$ cat config.mk
export PLATFORM = asap7
export DESIGN_NAME = peak_frame_sink_flat
export DESIGN_NICKNAME = d
export VERILOG_FILES = /design/src/rtl/peak_pkg.sv /design/src/rtl/peak_frame_sink_if.sv /design/src/rtl/peak_frame_sink_bank.sv /design/src/rtl/peak_frame_sink.sv /design/src/flat_wrapper.sv
export SDC_FILE = /design/constraint.sdc
export NUM_CORES = 1
export LEC_CHECK = 0
export ABC_AREA = 1
export BUFFER_PORTS_ARGS = -buffer_cell BUFx2_ASAP7_75t_R
export CAP_MARGIN = 5
export CORE_UTILIZATION = 45
export CORNER = TC
export CTS_BUF_LIST = BUFx4_ASAP7_75t_R
export DETAILED_ROUTE_END_ITERATION = 8
export PLACE_DENSITY_LB_ADDON = 0.2
export SETUP_SLACK_MARGIN = 5.0
export SLEW_MARGIN = 15
export SYNTH_ARGS = -nofsm -noshare
export SYNTH_HDL_FRONTEND = slang
export SYNTH_SLANG_ARGS = --single-unit
$ cat constraint.sdc
# times in ps, capacitances in fF
create_clock -name clk -period 510 [get_ports clk]
set_clock_uncertainty 10 [all_clocks]
set_input_delay 51 -clock clk [delete_from_list [all_inputs] [get_ports clk]]
set_output_delay 51 -clock clk [all_outputs]
set_load 1 [all_outputs]
$ cat src/rtl/peak_pkg.sv
// rtl/peak_pkg.sv - shared types for the peak-record frame sink
//
// Purpose: record layout, field indices and framing FSM state encoding
// used by peak_frame_sink and its bank sub-module.
// Contents:
//   PEAK_DW       stored width of each record field
//   FLD_*         word index of each field inside a peak (read address = peak*4 + field)
//   peak_rec_t    one stored peak record {freq, mag, phaseA, phaseB}
//   sink_state_t  framing FSM states
//   rec_field()   selects one field of a record by field index
package peak_pkg;

  localparam int PEAK_DW    = 32;
  localparam int NFIELDS    = 4;
  localparam int FLD_FREQ   = 0;
  localparam int FLD_MAG    = 1;
  localparam int FLD_PHASEA = 2;
  localparam int FLD_PHASEB = 3;

  typedef struct packed {
    logic [PEAK_DW-1:0] freq;
    logic [PEAK_DW-1:0] mag;
    logic [PEAK_DW-1:0] phaseA;
    logic [PEAK_DW-1:0] phaseB;
  } peak_rec_t;

  typedef enum logic [1:0] {
    ST_IDLE    = 2'd0,
    ST_COLLECT = 2'd1,
    ST_DISCARD = 2'd2
  } sink_state_t;

  function automatic logic [PEAK_DW-1:0] rec_field(input peak_rec_t rec, input logic [1:0] idx);
    logic [PEAK_DW-1:0] word;
    case (idx)
      2'(FLD_FREQ):   word = rec.freq;
      2'(FLD_MAG):    word = rec.mag;
      2'(FLD_PHASEA): word = rec.phaseA;
      default:        word = rec.phaseB;
    endcase
    return word;
  endfunction

endpackage

$ cat src/rtl/peak_frame_sink_if.sv
// rtl/peak_frame_sink_if.sv - peak-record stream bundle (sop/eop/valid + four fields)
//
// Purpose: groups the record stream feeding peak_frame_sink.
// Signals:
//   sink_sop     first record of a frame (qualified by sink_valid)
//   sink_eop     last record of a frame (qualified by sink_valid)
//   sink_valid   record present this cycle; there is no backpressure
//   sink_freq    peak frequency, kHz, two's complement, 8 fractional bits
//   sink_mag     peak magnitude
//   sink_phaseA  phase candidate A, deg
//   sink_phaseB  phase candidate B, deg
// Modports: master = record producer, slave = peak_frame_sink.
interface peak_frame_sink_if #(
  parameter int DATA_WIDTH = 32
);

  logic                  sink_sop;
  logic                  sink_eop;
  logic                  sink_valid;
  logic [DATA_WIDTH-1:0] sink_freq;
  logic [DATA_WIDTH-1:0] sink_mag;
  logic [DATA_WIDTH-1:0] sink_phaseA;
  logic [DATA_WIDTH-1:0] sink_phaseB;

  modport master (
    output sink_sop, sink_eop, sink_valid,
    output sink_freq, sink_mag, sink_phaseA, sink_phaseB
  );

  modport slave (
    input sink_sop, sink_eop, sink_valid,
    input sink_freq, sink_mag, sink_phaseA, sink_phaseB
  );

endinterface

$ cat src/rtl/peak_frame_sink_bank.sv
// rtl/peak_frame_sink_bank.sv - double-buffered peak record storage with registered read port
//
// Purpose: two NPEAKS-deep banks of peak_rec_t. One is the write bank the
// framing logic fills, the other is the read bank seen by the reader.
// swap_i exchanges their roles at the clock edge.
// Ports:
//   clk, reset     clock, synchronous active-high reset (zeroes both banks)
//   wr_en_i        write wr_rec_i into the write bank at wr_idx_i
//   wr_idx_i       record slot in the write bank
//   wr_rec_i       record to store
//   swap_i         exchange write and read banks
//   rd_en_i        read request
//   rd_addr_i      word address = peak*4 + field
//   rd_data_o      registered read word (holds when rd_en_i is low)
//   rd_valid_o     high the cycle after rd_en_i
module peak_bank
  import peak_pkg::*;
#(
  parameter  int NPEAKS = 4,
  localparam int AW     = $clog2(NPEAKS*NFIELDS),
  localparam int IW     = (NPEAKS > 1) ? $clog2(NPEAKS) : 1
) (
  input  logic               clk,
  input  logic               reset,
  input  logic               wr_en_i,
  input  logic [IW-1:0]      wr_idx_i,
  input  peak_rec_t          wr_rec_i,
  input  logic               swap_i,
  input  logic               rd_en_i,
  input  logic [AW-1:0]      rd_addr_i,
  output logic [PEAK_DW-1:0] rd_data_o,
  output logic               rd_valid_o
);

  peak_rec_t          mem_q [2][NPEAKS];
  logic               wsel_q;      // index of the write bank; the read bank is ~wsel_q
  logic [PEAK_DW-1:0] rd_data_q;
  logic               rd_valid_q;
  logic [PEAK_DW-1:0] rd_word;

  // The read bank is addressed with the current select, so a read issued in
  // the swap cycle still returns the outgoing frame's word.
  always_comb begin
    rd_word = '0;
    if (int'(rd_addr_i) < NPEAKS*NFIELDS) begin
      rd_word = rec_field(mem_q[~wsel_q][rd_addr_i[AW-1:2]], rd_addr_i[1:0]);
    end
  end

  always_ff @(posedge clk) begin
    if (reset) begin
      for (int b = 0; b < 2; b++) begin
        for (int p = 0; p < NPEAKS; p++) begin
          mem_q[b][p] <= '0;
        end
      end
      wsel_q     <= 1'b0;
      rd_data_q  <= '0;
      rd_valid_q <= 1'b0;
    end else begin
      if (wr_en_i) begin
        mem_q[wsel_q][wr_idx_i] <= wr_rec_i;
      end
      if (swap_i) begin
        wsel_q <= ~wsel_q;
      end
      rd_valid_q <= rd_en_i;
      if (rd_en_i) begin
        rd_data_q <= rd_word;
      end
    end
  end

  assign rd_data_o  = rd_data_q;
  assign rd_valid_o = rd_valid_q;

endmodule

$ cat src/rtl/peak_frame_sink.sv
// rtl/peak_frame_sink.sv - peak-record stream sink with framing checks and double-buffered frames
//
// Purpose: receives one peak record per cycle, checks sop/eop framing, gathers
// NPEAKS records into the write bank and commits only complete frames to the
// read bank. A reader fetches the committed frame over a 1-cycle read port
// and releases it with frame_ack.
// Build option: defining PEAK_SINK_TSTAMP_EN adds a free-running 32-bit cycle
// counter, stamps each frame at its accepted sop and exposes the read bank's
// stamp on frame_tstamp.
// Ports:
//   clk, reset     sole clock, synchronous active-high reset
//   sink           peak_frame_sink_if.slave record stream
//   rd_en          read request
//   rd_addr        word address = peak*4 + field (0 freq, 1 mag, 2 phaseA, 3 phaseB)
//   rd_data        read word from the committed bank, valid one cycle after rd_en
//   rd_valid       rd_data valid
//   frame_ready    committed frame not yet acknowledged (level)
//   frame_ack      reader done with the committed frame
//   frame_count    committed frames since reset, wraps
//   err_framing    sticky framing-error flag
//   err_overflow   sticky dropped-frame flag (frame completed while reader busy)
//   frame_tstamp   (PEAK_SINK_TSTAMP_EN only) sop stamp of the committed frame
module peak_frame_sink
  import peak_pkg::*;
#(
  parameter  int NPEAKS     = 4,
  parameter  int DATA_WIDTH = PEAK_DW,
  localparam int AW         = $clog2(NPEAKS*NFIELDS)
) (
  input  logic                  clk,
  input  logic                  reset,
  peak_frame_sink_if.slave      sink,
  input  logic                  rd_en,
  input  logic [AW-1:0]         rd_addr,
  output logic [DATA_WIDTH-1:0] rd_data,
  output logic                  rd_valid,
  output logic                  frame_ready,
  input  logic                  frame_ack,
  output logic [15:0]           frame_count,
  output logic                  err_framing,
  output logic                  err_overflow
`ifdef PEAK_SINK_TSTAMP_EN
  ,
  output logic [31:0]           frame_tstamp
`endif
);

  localparam int IW = (NPEAKS > 1) ? $clog2(NPEAKS) : 1;
  localparam int CW = $clog2(NPEAKS + 1);

  sink_state_t        state_q, state_d;
  logic [CW-1:0]      cnt_q, cnt_d;     // records stored in the current frame
  logic               frame_ready_q;
  logic [15:0]        frame_count_q;
  logic               err_framing_q;
  logic               err_overflow_q;

  logic               wr_en;
  logic [IW-1:0]      wr_idx;
  logic [CW-1:0]      fill;             // record count after this cycle's store
  logic               commit;           // this cycle's record completes a good frame
  logic               framing_set;
  logic               commit_ok;
  logic               commit_drop;
  peak_rec_t          wr_rec;
  logic [PEAK_DW-1:0] bank_rd_data;
`ifdef PEAK_SINK_TSTAMP_EN
  logic               sop_accept;
`endif

  assign wr_rec = '{
    freq:   PEAK_DW'(sink.sink_freq),
    mag:    PEAK_DW'(sink.sink_mag),
    phaseA: PEAK_DW'(sink.sink_phaseA),
    phaseB: PEAK_DW'(sink.sink_phaseB)
  };

  // Framing FSM. A sop record always (re)starts a frame as record 0, whatever
  // the state; the trailing block decides the follow-on state for any stored
  // record from the post-store fill count and eop.
  always_comb begin
    state_d     = state_q;
    cnt_d       = cnt_q;
    wr_en       = 1'b0;
    wr_idx      = '0;
    fill        = '0;
    commit      = 1'b0;
    framing_set = 1'b0;
`ifdef PEAK_SINK_TSTAMP_EN
    sop_accept  = 1'b0;
`endif
    if (sink.sink_valid) begin
      if (sink.sink_sop) begin
        framing_set = (state_q != ST_IDLE);
        wr_en       = 1'b1;
        wr_idx      = '0;
        fill        = CW'(1);
`ifdef PEAK_SINK_TSTAMP_EN
        sop_accept  = 1'b1;
`endif
      end else begin
        unique case (state_q)
          ST_COLLECT: begin
            wr_en  = 1'b1;
            wr_idx = IW'(cnt_q);
            fill   = cnt_q + CW'(1);
          end
          ST_DISCARD: begin
            if (sink.sink_eop) begin
              state_d = ST_IDLE;
            end
          end
          default: begin
            // Record outside any frame.
            framing_set = 1'b1;
          end
        endcase
      end

      if (wr_en) begin
        cnt_d = '0;
        if (sink.sink_eop) begin
          state_d = ST_IDLE;
          if (fill == CW'(NPEAKS)) begin
            commit = 1'b1;
          end else begin
            framing_set = 1'b1;
          end
        end else if (fill == CW'(NPEAKS)) begin
          // Bank full without eop: drop the rest of this frame.
          state_d = ST_DISCARD;
        end else begin
          state_d = ST_COLLECT;
          cnt_d   = fill;
        end
      end
    end
  end

  // The final record is written and the banks swap on the same edge, so the
  // completed frame is readable from the very next cycle. An ack arriving with
  // the commit frees the read bank just in time to take the new frame.
  assign commit_ok   = commit && (!frame_ready_q || frame_ack);
  assign commit_drop = commit && frame_ready_q && !frame_ack;

  always_ff @(posedge clk) begin
    if (reset) begin
      state_q        <= ST_IDLE;
      cnt_q          <= '0;
      frame_ready_q  <= 1'b0;
      frame_count_q  <= '0;
      err_framing_q  <= 1'b0;
      err_overflow_q <= 1'b0;
    end else begin
      state_q <= state_d;
      cnt_q   <= cnt_d;
      if (commit_ok) begin
        frame_ready_q <= 1'b1;
        frame_count_q <= frame_count_q + 16'd1;
      end else if (frame_ack) begin
        frame_ready_q <= 1'b0;
      end
      if (framing_set) begin
        err_framing_q <= 1'b1;
      end
      if (commit_drop) begin
        err_overflow_q <= 1'b1;
      end
    end
  end

  peak_bank #(
    .NPEAKS(NPEAKS)
  ) u_bank (
    .clk       (clk),
    .reset     (reset),
    .wr_en_i   (wr_en),
    .wr_idx_i  (wr_idx),
    .wr_rec_i  (wr_rec),
    .swap_i    (commit_ok),
    .rd_en_i   (rd_en),
    .rd_addr_i (rd_addr),
    .rd_data_o (bank_rd_data),
    .rd_valid_o(rd_valid)
  );

  assign rd_data      = DATA_WIDTH'(bank_rd_data);
  assign frame_ready  = frame_ready_q;
  assign frame_count  = frame_count_q;
  assign err_framing  = err_framing_q;
  assign err_overflow = err_overflow_q;

`ifdef PEAK_SINK_TSTAMP_EN
  // Stamps travel with the banks: stamp_sel_q mirrors the bank write select.
  logic [31:0] cyc_q;
  logic [31:0] stamp_q [2];
  logic        stamp_sel_q;

  always_ff @(posedge clk) begin
    if (reset) begin
      cyc_q       <= '0;
      stamp_q[0]  <= '0;
      stamp_q[1]  <= '0;
      stamp_sel_q <= 1'b0;
    end else begin
      cyc_q <= cyc_q + 32'd1;
      if (sop_accept) begin
        stamp_q[stamp_sel_q] <= cyc_q;
      end
      if (commit_ok) begin
        stamp_sel_q <= ~stamp_sel_q;
      end
    end
  end

  assign frame_tstamp = stamp_q[~stamp_sel_q];
`endif

endmodule

$ cat src/flat_wrapper.sv
// flat-port wrapper written by rule: the top's interface ports become plain ports
module peak_frame_sink_flat import peak_pkg::*;
#(
  parameter  int NPEAKS     = 4,
  parameter  int DATA_WIDTH = PEAK_DW,
  localparam int AW         = $clog2(NPEAKS*NFIELDS)
)
  (clk, reset, rd_en, rd_addr, rd_data, rd_valid, frame_ready, frame_ack, frame_count, err_framing, err_overflow, sink_sink_sop, sink_sink_eop, sink_sink_valid, sink_sink_freq, sink_sink_mag, sink_sink_phaseA, sink_sink_phaseB);
  peak_frame_sink_if #(.DATA_WIDTH(DATA_WIDTH)) sink_i ();
  input  logic clk;
  input  logic reset;
  input  logic rd_en;
  input  logic [AW-1:0] rd_addr;
  output logic [DATA_WIDTH-1:0] rd_data;
  output logic rd_valid;
  output logic frame_ready;
  input  logic frame_ack;
  output logic [15:0] frame_count;
  output logic err_framing;
  output logic err_overflow;
  input wire logic [$bits(sink_i.sink_sop)-1:0] sink_sink_sop;
  input wire logic [$bits(sink_i.sink_eop)-1:0] sink_sink_eop;
  input wire logic [$bits(sink_i.sink_valid)-1:0] sink_sink_valid;
  input wire logic [$bits(sink_i.sink_freq)-1:0] sink_sink_freq;
  input wire logic [$bits(sink_i.sink_mag)-1:0] sink_sink_mag;
  input wire logic [$bits(sink_i.sink_phaseA)-1:0] sink_sink_phaseA;
  input wire logic [$bits(sink_i.sink_phaseB)-1:0] sink_sink_phaseB;
  assign sink_i.sink_sop = sink_sink_sop;
  assign sink_i.sink_eop = sink_sink_eop;
  assign sink_i.sink_valid = sink_sink_valid;
  assign sink_i.sink_freq = sink_sink_freq;
  assign sink_i.sink_mag = sink_sink_mag;
  assign sink_i.sink_phaseA = sink_sink_phaseA;
  assign sink_i.sink_phaseB = sink_sink_phaseB;
  peak_frame_sink #(.NPEAKS(NPEAKS), .DATA_WIDTH(DATA_WIDTH)) u_core (.clk(clk), .reset(reset), .sink(sink_i), .rd_en(rd_en), .rd_addr(rd_addr), .rd_data(rd_data), .rd_valid(rd_valid), .frame_ready(frame_ready), .frame_ack(frame_ack), .frame_count(frame_count), .err_framing(err_framing), .err_overflow(err_overflow));
endmodule
==> results by group, run 1 <==
Status
  • Status: complete, no violations

Final layout
  • Fillers: between 9000 and 10000
  • Proportion of layout cells with a drive suffix above 1: 0.299
  • Final non-filler cell area: around 900 um2
  • Inserted Diodes: 0
  • Layout net count: roughly 7000
  • Post-layout util: 0.517
  • Area Growth Syn to Fin: 13.6%

Synth
  • Synth top area share: 0.399
  • Synth async-reset ratio: 0
  • Synth Register Bits: ~1100
  • Synth cell types: 29
  • Most frequent cell after synthesis: DFFHQNx1
  • Syn Inst Count: about 5700
  • Yosys warns: 1
  • Synthesized Nets: a little under 6000
  • Register area share after synthesis: 0.399
  • Synth Flop Type: DFFHQNx1
  • Largest area contributor in the synthesized netlist: DFFHQNx1
  • Syn_area_per_cell: around 0.14 um2
  • Ranking of synthesized cells by area: DFFHQNx1 (40%), OAI21x1 (16%), NAND2x1 (7.9%), AOI21x1 (6.3%), NAND3x1 (5.9%)
  • Synthesized area: ~790 um2
  • Post-synth top cells: DFFHQNx1 (1082), OAI21x1 (1061), NAND2x1 (711), AO21x1 (439), AOI21x1 (428)

Floorplan
  • Total Die Area: just under 2000 um2
  • Die Ht: between 40 and 50 um
  • Io pins: 191
  • Die width: 43.9 um
  • Core Region: 1740 um2
  • Initial Util: 0.455
  • Rows: about 150

Setup path
  • Worst Setup End Kind: register
  • CP Launch Type: register
  • Worst endpoint data arrival time: ~610 ps
  • Cells on worst reg2reg path: 8
  • Setup CP Type: reg2reg
  • Worst-path fanout max: 67
  • Worst path required time: ~620 ps

STA
  • Slew margin rel.: 0.254
  • TNS Setup: 0 ps
  • Fin crit share: 0.964
  • Max frequency: around 2.0 GHz
  • Final setup viols: 0
  • Fin. max-slew vios: 0
  • Actual slew at the worst max-slew pin: ~240 ps
  • Fin. Hold Viols: 0
  • Final min period: between 400 and 500 ps
  • Hold slack: roughly 18 ps
  • Unrepaired setup endpoints after global routing: false

Placement
  • Dpl cell area: ~800 um2
  • DPL Wire Length: roughly 12000 um
  • PortBufs: 190
  • RD Place Congestion: about 0.56

Min path
  • Worst hold path type: in2reg
  • Hold path cells: 5

CTS
  • TritonCTS clock tree: built
  • Worst-Skew Late Latency: between 100 and 150 ps
  • Clock sink total: around 1100
  • CTS Buffer Depth: 3
  • Cts bufs inserted: a little under 200
  • Clk slew on worst S/H paths: 19 ps
  • Max H-tree Level: 4
  • CTS Root Cell: BUFx4

Drt
  • DRC Markers: 0
  • Pre-Repair DR Iteration Count: 6
  • DRT iter0 DRCs: about 780
  • Vias: approximately 57000
  • WL final: ~21000 um
  • Wirelength per Cell: between 2 and 3 um
  • Post-route ant nets: 0
  • Via/cell ratio: between 7 and 8

GRT
  • Total grt overflow: 0
  • Tot GR Track Use: 0.129
  • Pin count of the biggest net entering global routing: 93
  • Vias in the first global route: around 53000
  • Global-route wire length before repair: 31200 um

Pwr
  • IR drop worst, VDD: ~2.2 mV
  • PwrDens: between 5000 and 6000 nW/um2
  • Leak pwr: around 840 nW

Run
  • Max-cap check violation count: 0
layout make-up:
class                   count  area (um2)  area share
multi-input cells        3860         423       0.470
flip-flops and latches   1082         316       0.351
repair buffers           1288         104       0.116
clock buffers             305        31.1      0.0346
inverters                 283        12.8      0.0142
well taps                 386        11.3      0.0125
clock inverters            29        1.84     0.00204
stage by stage:
stage	instances	power [mW]	setup WS, ps
2_1_floorplan	5716	2.99	203
3_3_place_gp	5960	3.11	108
3_5_place_dp	5960	3.11	104
4_1_cts	7226	5.13	58.2
5_1_grt	7233	5.25	11.5
6_report	7233	5.13	18.5
cell usage in the layout, fill, tap and decap left out, drive strengths merged:
cell type	instances
AND4	1
AND2	354
DFFHQN	1082
AND3	11
NOR2	214
BUF	1593
NAND2	715
AO21	439
OA211	1
OAI21	1061
NOR3	10
OR2	8
AOI211	24
AOI21	428
NAND3	290
OR3	3
XOR2	6
OA21	39
INV	312
OAI22	256
worst max-delay path, stage by stage, from the launching register on:
cell and delay [ps]:
DFFHQNx3 100, BUFx6f 51, NAND2x2 52, NOR2x1 34, BUFx10 38, NAND2x1 41
BUFx2 29, OAI21x1 10, BUFx2 26
sequential cells by signal, summed over array words and instances (netlist names):
register and cells:
u_core.u_bank.mem_q 1024, u_core.state_q 2, u_core.u_bank.wsel_q 1, u_core.u_bank.rd_valid_o 1
u_core.frame_count 16, u_core.err_overflow 1, u_core.cnt_q 3, u_core.err_framing 1
u_core.frame_ready 1, u_core.u_bank.rd_data_o 32
final timing paths:
| check | slack, ps | end | startpoint |
|---|---|---|---|
| max | 19 | u_core.u_bank.mem_q[0][320]$_SDFFCE_PN0P_ | u_core.u_bank.wsel_q$_SDFFE_PP0P_ |
| min | 18 | u_core.frame_count[6]$_SDFFE_PP0P_ | reset |
| max reg2reg | 19 | u_core.u_bank.mem_q[0][320]$_SDFFCE_PN0P_ | u_core.u_bank.wsel_q$_SDFFE_PP0P_ |
| min reg2reg | 40 | u_core.u_bank.mem_q[0][30]$_SDFFCE_PN0P_ | u_core.u_bank.mem_q[0][30]$_SDFFCE_PN0P_ |
power by group:
part	total, mW	switching, mW	internal (mW)
sequential	2.56	0.0189	2.54
clock	2.02	0.954	1.07
combinational	0.543	0.346	0.197
kinds of logic (layout without fill, tap and decap cells):
logic type	count (synthesis)	in the layout	synth area share
simple gates	1606	1606	0.207
buf+inv	774	1905	0.0671
xor+xnor	6	6	0.00122
compound gates	2248	2248	0.326
flops	1082	1082	0.399
metal layers:
metal | up-vias | GRT usage | wire, um
M1 | 21300 | - | -
M2 | 32700 | 0.306 | 8200
M3 | 3005 | 0.272 | 10500
M4 | 351 | 0.0256 | 1810
M5 | 0 | 0.0193 | 370
M6 | 0 | 0 | 0
M7 | - | 0 | 0
repair_timing:
action	4_1_cts	5_1_grt
gates resized for setup	0	0
hold buffers	932	4
setup buffers	0	0
endpoints found under the hold margin	1080	6
Note: power is estimated with default switching activity, not from simulation.
==> run 2, diff against run 1 <==
--- a/config.mk
+++ b/config.mk
@@ -6,7 +6,7 @@
 export NUM_CORES = 1
 export LEC_CHECK = 0
 export ABC_AREA = 1
-export BUFFER_PORTS_ARGS = -buffer_cell BUFx2_ASAP7_75t_R
+export BUFFER_PORTS_ARGS = -buffer_cell BUFx3_ASAP7_75t_R
 export CAP_MARGIN = 5
 export CORE_UTILIZATION = 45
 export CORNER = TC
==> constraint.sdc (replaced) <==
# times in ps, capacitances in fF
create_clock -name clk -period 510 [get_ports clk]
set_clock_uncertainty 10 [all_clocks]
set_input_delay 76.5 -clock clk [delete_from_list [all_inputs] [get_ports clk]]
set_output_delay 76.5 -clock clk [all_outputs]
set_load 1 [all_outputs]
==> results by group, run 2 (synthesis gave the netlist of run 1 again) <==
Status
  • Status: complete, no violations (unchanged)

STA
  • TNS Setup: 0 ps (unchanged)
  • Slew margin rel.: 0.254 (about the same)
  • Fin. max-slew vios: 0 (unchanged)
  • Unrepaired setup endpoints after global routing: false (unchanged)
  • Actual slew at the worst max-slew pin: 239 ps (about the same)
  • Max frequency: 2.28 GHz (was 2.03 GHz)
  • Final min period: 439 ps (was 491 ps)
  • Fin crit share: 0.861 (was 0.964)
  • Final setup viols: 0 (unchanged)
  • Fin. Hold Viols: 0 (unchanged)

Setup path
  • Worst-path fanout max: 67 (unchanged)
  • CP Launch Type: register (unchanged)
  • Worst path bufs/invs: 2 (was 4)
  • Setup CP Type: reg2reg (unchanged)
  • Critical path, cell by cell: INVx8 -> BUFx10 -> AO21x1 -> AOI21x1 -> OAI21x1 -> NOR2x1 -> NOR2x1 -> AOI21x1 (was BUFx6f -> NAND2x2 -> NOR2x1 -> BUFx10 -> NAND2x1 -> BUFx2 -> OAI21x1 -> BUFx2)
  • Worst endpoint data arrival time: 543 ps (was 606 ps)
  • Worst path required time: 614 ps (was 624 ps)
  • Slowest stage cell, crit path: DFFHQNx3 (unchanged)
  • Delay-heaviest family, CP: buffers and inverters (unchanged)
  • Worst Setup End Kind: register (unchanged)
  • Slowest Stage Delay on Critical Path: 96 ps (was 100 ps)

Pwr
  • Leak pwr: 834 nW (was 837 nW)
  • Pwr Total: 5.09 mW (was 5.13 mW)
  • IR drop worst, VDD: 2.19 mV (was 2.24 mV)
  • PwrDens: 5710 nW/um2 (was 5700 nW/um2)

Drt
  • DRC Markers: 0 (unchanged)
  • DR top layer: M6 (was M5)
  • WL M4: 1910 um (was 1810 um)
  • Via/cell ratio: 8.03 (was 7.94)
  • Vias: 56900 (was 57400)
  • Post-route ant nets: 0 (unchanged)
  • DRT iter0 DRCs: 707 (was 783)
  • WL final: 20900 um (about the same)
  • Routed length on M3: 10400 um (was 10500 um)
  • Wirelength per Cell: 2.94 um (was 2.89 um)
  • Wl on M2: 8160 um (was 8200 um)
  • Pre-Repair DR Iteration Count: 4 (was 6)

Final layout
  • Proportion of layout cells with a drive suffix above 1: 0.284 (was 0.299)
  • Fillers: 9083 (was 9184)
  • Final non-filler cell area: 890 um2 (was 899 um2)
  • Area Growth Syn to Fin: 12.5% (was 13.6%)
  • Inserted Diodes: 0 (unchanged)
  • Post-layout util: 0.512 (was 0.517)
  • Most frequent cells in the layout: DFFHQNx1 (1081), OAI21x1 (1061), BUFx2 (779) (was BUFx2 (1124), DFFHQNx1 (1081), OAI21x1 (1061))
  • Flip-flop count of the largest register after layout: 1024 (unchanged)
  • Layout net count: 6691 (was 6847)
  • Largest Register: u_core.u_bank.mem_q (unchanged)
  • Fin cells: 7085 (was 7233)
  • Most common cell after layout, fill and taps aside: DFFHQNx1 (was BUFx2)

Min path
  • Worst hold path type: in2reg (unchanged)

Placement
  • Placed insts: 5964 (was 5960)
  • DPL Wire Length: 12500 um (was 12400 um)
  • PortBufs: 190 (unchanged)
  • RD Place Congestion: 0.556 (was 0.558)
  • Dpl cell area: 800 um2 (was 796 um2)

GRT
  • Vias in the first global route: 51900 (was 52600)
  • Pin count of the biggest net entering global routing: 106 (was 93)
  • Tot GR Track Use: 0.128 (was 0.129)
  • Total grt overflow: 0 (unchanged)
  • Global-route wire length before repair: 30800 um (was 31200 um)

CTS
  • Cts bufs inserted: 192 (was 193)
  • Clock sink total: 1082 (unchanged)
  • Max H-tree Level: 4 (unchanged)
  • Worst-Skew Late Latency: 138 ps (was 136 ps)
  • Clk slew on worst S/H paths: 18 ps (was 19 ps)
  • CTS resizes: 0 (unchanged)
  • TritonCTS clock tree: built (unchanged)
  • CTS Buffer Depth: 3 (unchanged)
  • CTS Root Cell: BUFx4 (unchanged)

Floorplan
  • Initial Util: 0.455 (unchanged)
  • Io pins: 191 (unchanged)
  • Die Ht: 43.9 um (unchanged)
  • Total Die Area: 1930 um2 (unchanged)
  • Rows: 154 (unchanged)
  • Die width: 43.9 um (unchanged)
  • Core Region: 1740 um2 (unchanged)

Run
  • Max-cap check violation count: 0 (unchanged)
==> run 2: changes by cell type in the layout (fill, tap and decap cells not counted) <==
cell    change
BUFx2     -345
BUFx3     +189
BUFx4      -19
INVx2      +19
BUFx6f      +5
INVx3       +5
BUFx10      -4
INVx5       +2
BUFx24      +1
BUFx8       -1
==> run 2: path summary, 6_finish.rpt <==
path | startpoint | slack, ps | cells past startpoint | endpoint
worst min register to register | u_core.u_bank.mem_q[0][6]$_SDFFCE_PN0P_ | 40 | 1 | u_core.u_bank.mem_q[0][6]$_SDFFCE_PN0P_
worst max-delay path | u_core.u_bank.wsel_q$_SDFFE_PP0P_ | 71 | 8 | u_core.u_bank.rd_data_o[15]$_SDFFE_PP0P_
worst max register to register | u_core.u_bank.wsel_q$_SDFFE_PP0P_ | 71 | 8 | u_core.u_bank.rd_data_o[15]$_SDFFE_PP0P_
worst min-delay path | sink_sink_phaseA[29] | 19 | 6 | u_core.u_bank.mem_q[0][189]$_SDFFCE_PN0P_
==> run 2: timing repair <==
item / 4_1_cts / 5_1_grt
endpoints found under the hold margin: 1064 / 26
hold buffers: 763 / 16
endpoints found under the setup margin: 0 / 0
setup buffers: 0 / 0
==> run 2: cell type report <==
type / count / area, um2 / area share
clock buffer: 286 / 29.2 / 0.0328
clock inverter: 55 / 3.51 / 0.00395
inverter: 283 / 12.8 / 0.0144
multi-input combinational: 3860 / 423 / 0.475
sequential: 1082 / 316 / 0.354
tap: 386 / 11.3 / 0.0126
timing repair buffer: 1133 / 95.4 / 0.107
==> run 2: power by group <==
part	internal [mW]	switching [mW]	leakage (nW)	total [mW]
Clock	1.02	0.977	37.5	1.99
Sequential	2.54	0.0189	237	2.56
Combinational	0.189	0.341	559	0.531
Total	3.75	1.34	834	5.09
==> run 2: stage by stage <==
stage / hold WS, ps / worst slack (ps)
2_1_floorplan: 38.5 / 191
3_3_place_gp: 39.5 / 84.4
3_5_place_dp: 39.9 / 84.4
4_1_cts: 0.000819 / 83.4
5_1_grt: 0.811 / 58.0
6_report: 18.7 / 70.9
==> run 2: metal layers <==
metal  up-vias  global-route usage
M1       21000                   -
M2       32400               0.307
M3        3052               0.265
M4         394              0.0267
M5           2              0.0207
M6           0                   0
M7           -                   0
==> run 2: worst min-delay path: stages <==
cell and delay [ps]:
BUFx2 15, BUFx2 17, BUFx3 17, BUFx2 23, INVx1 15, OAI22x1 10
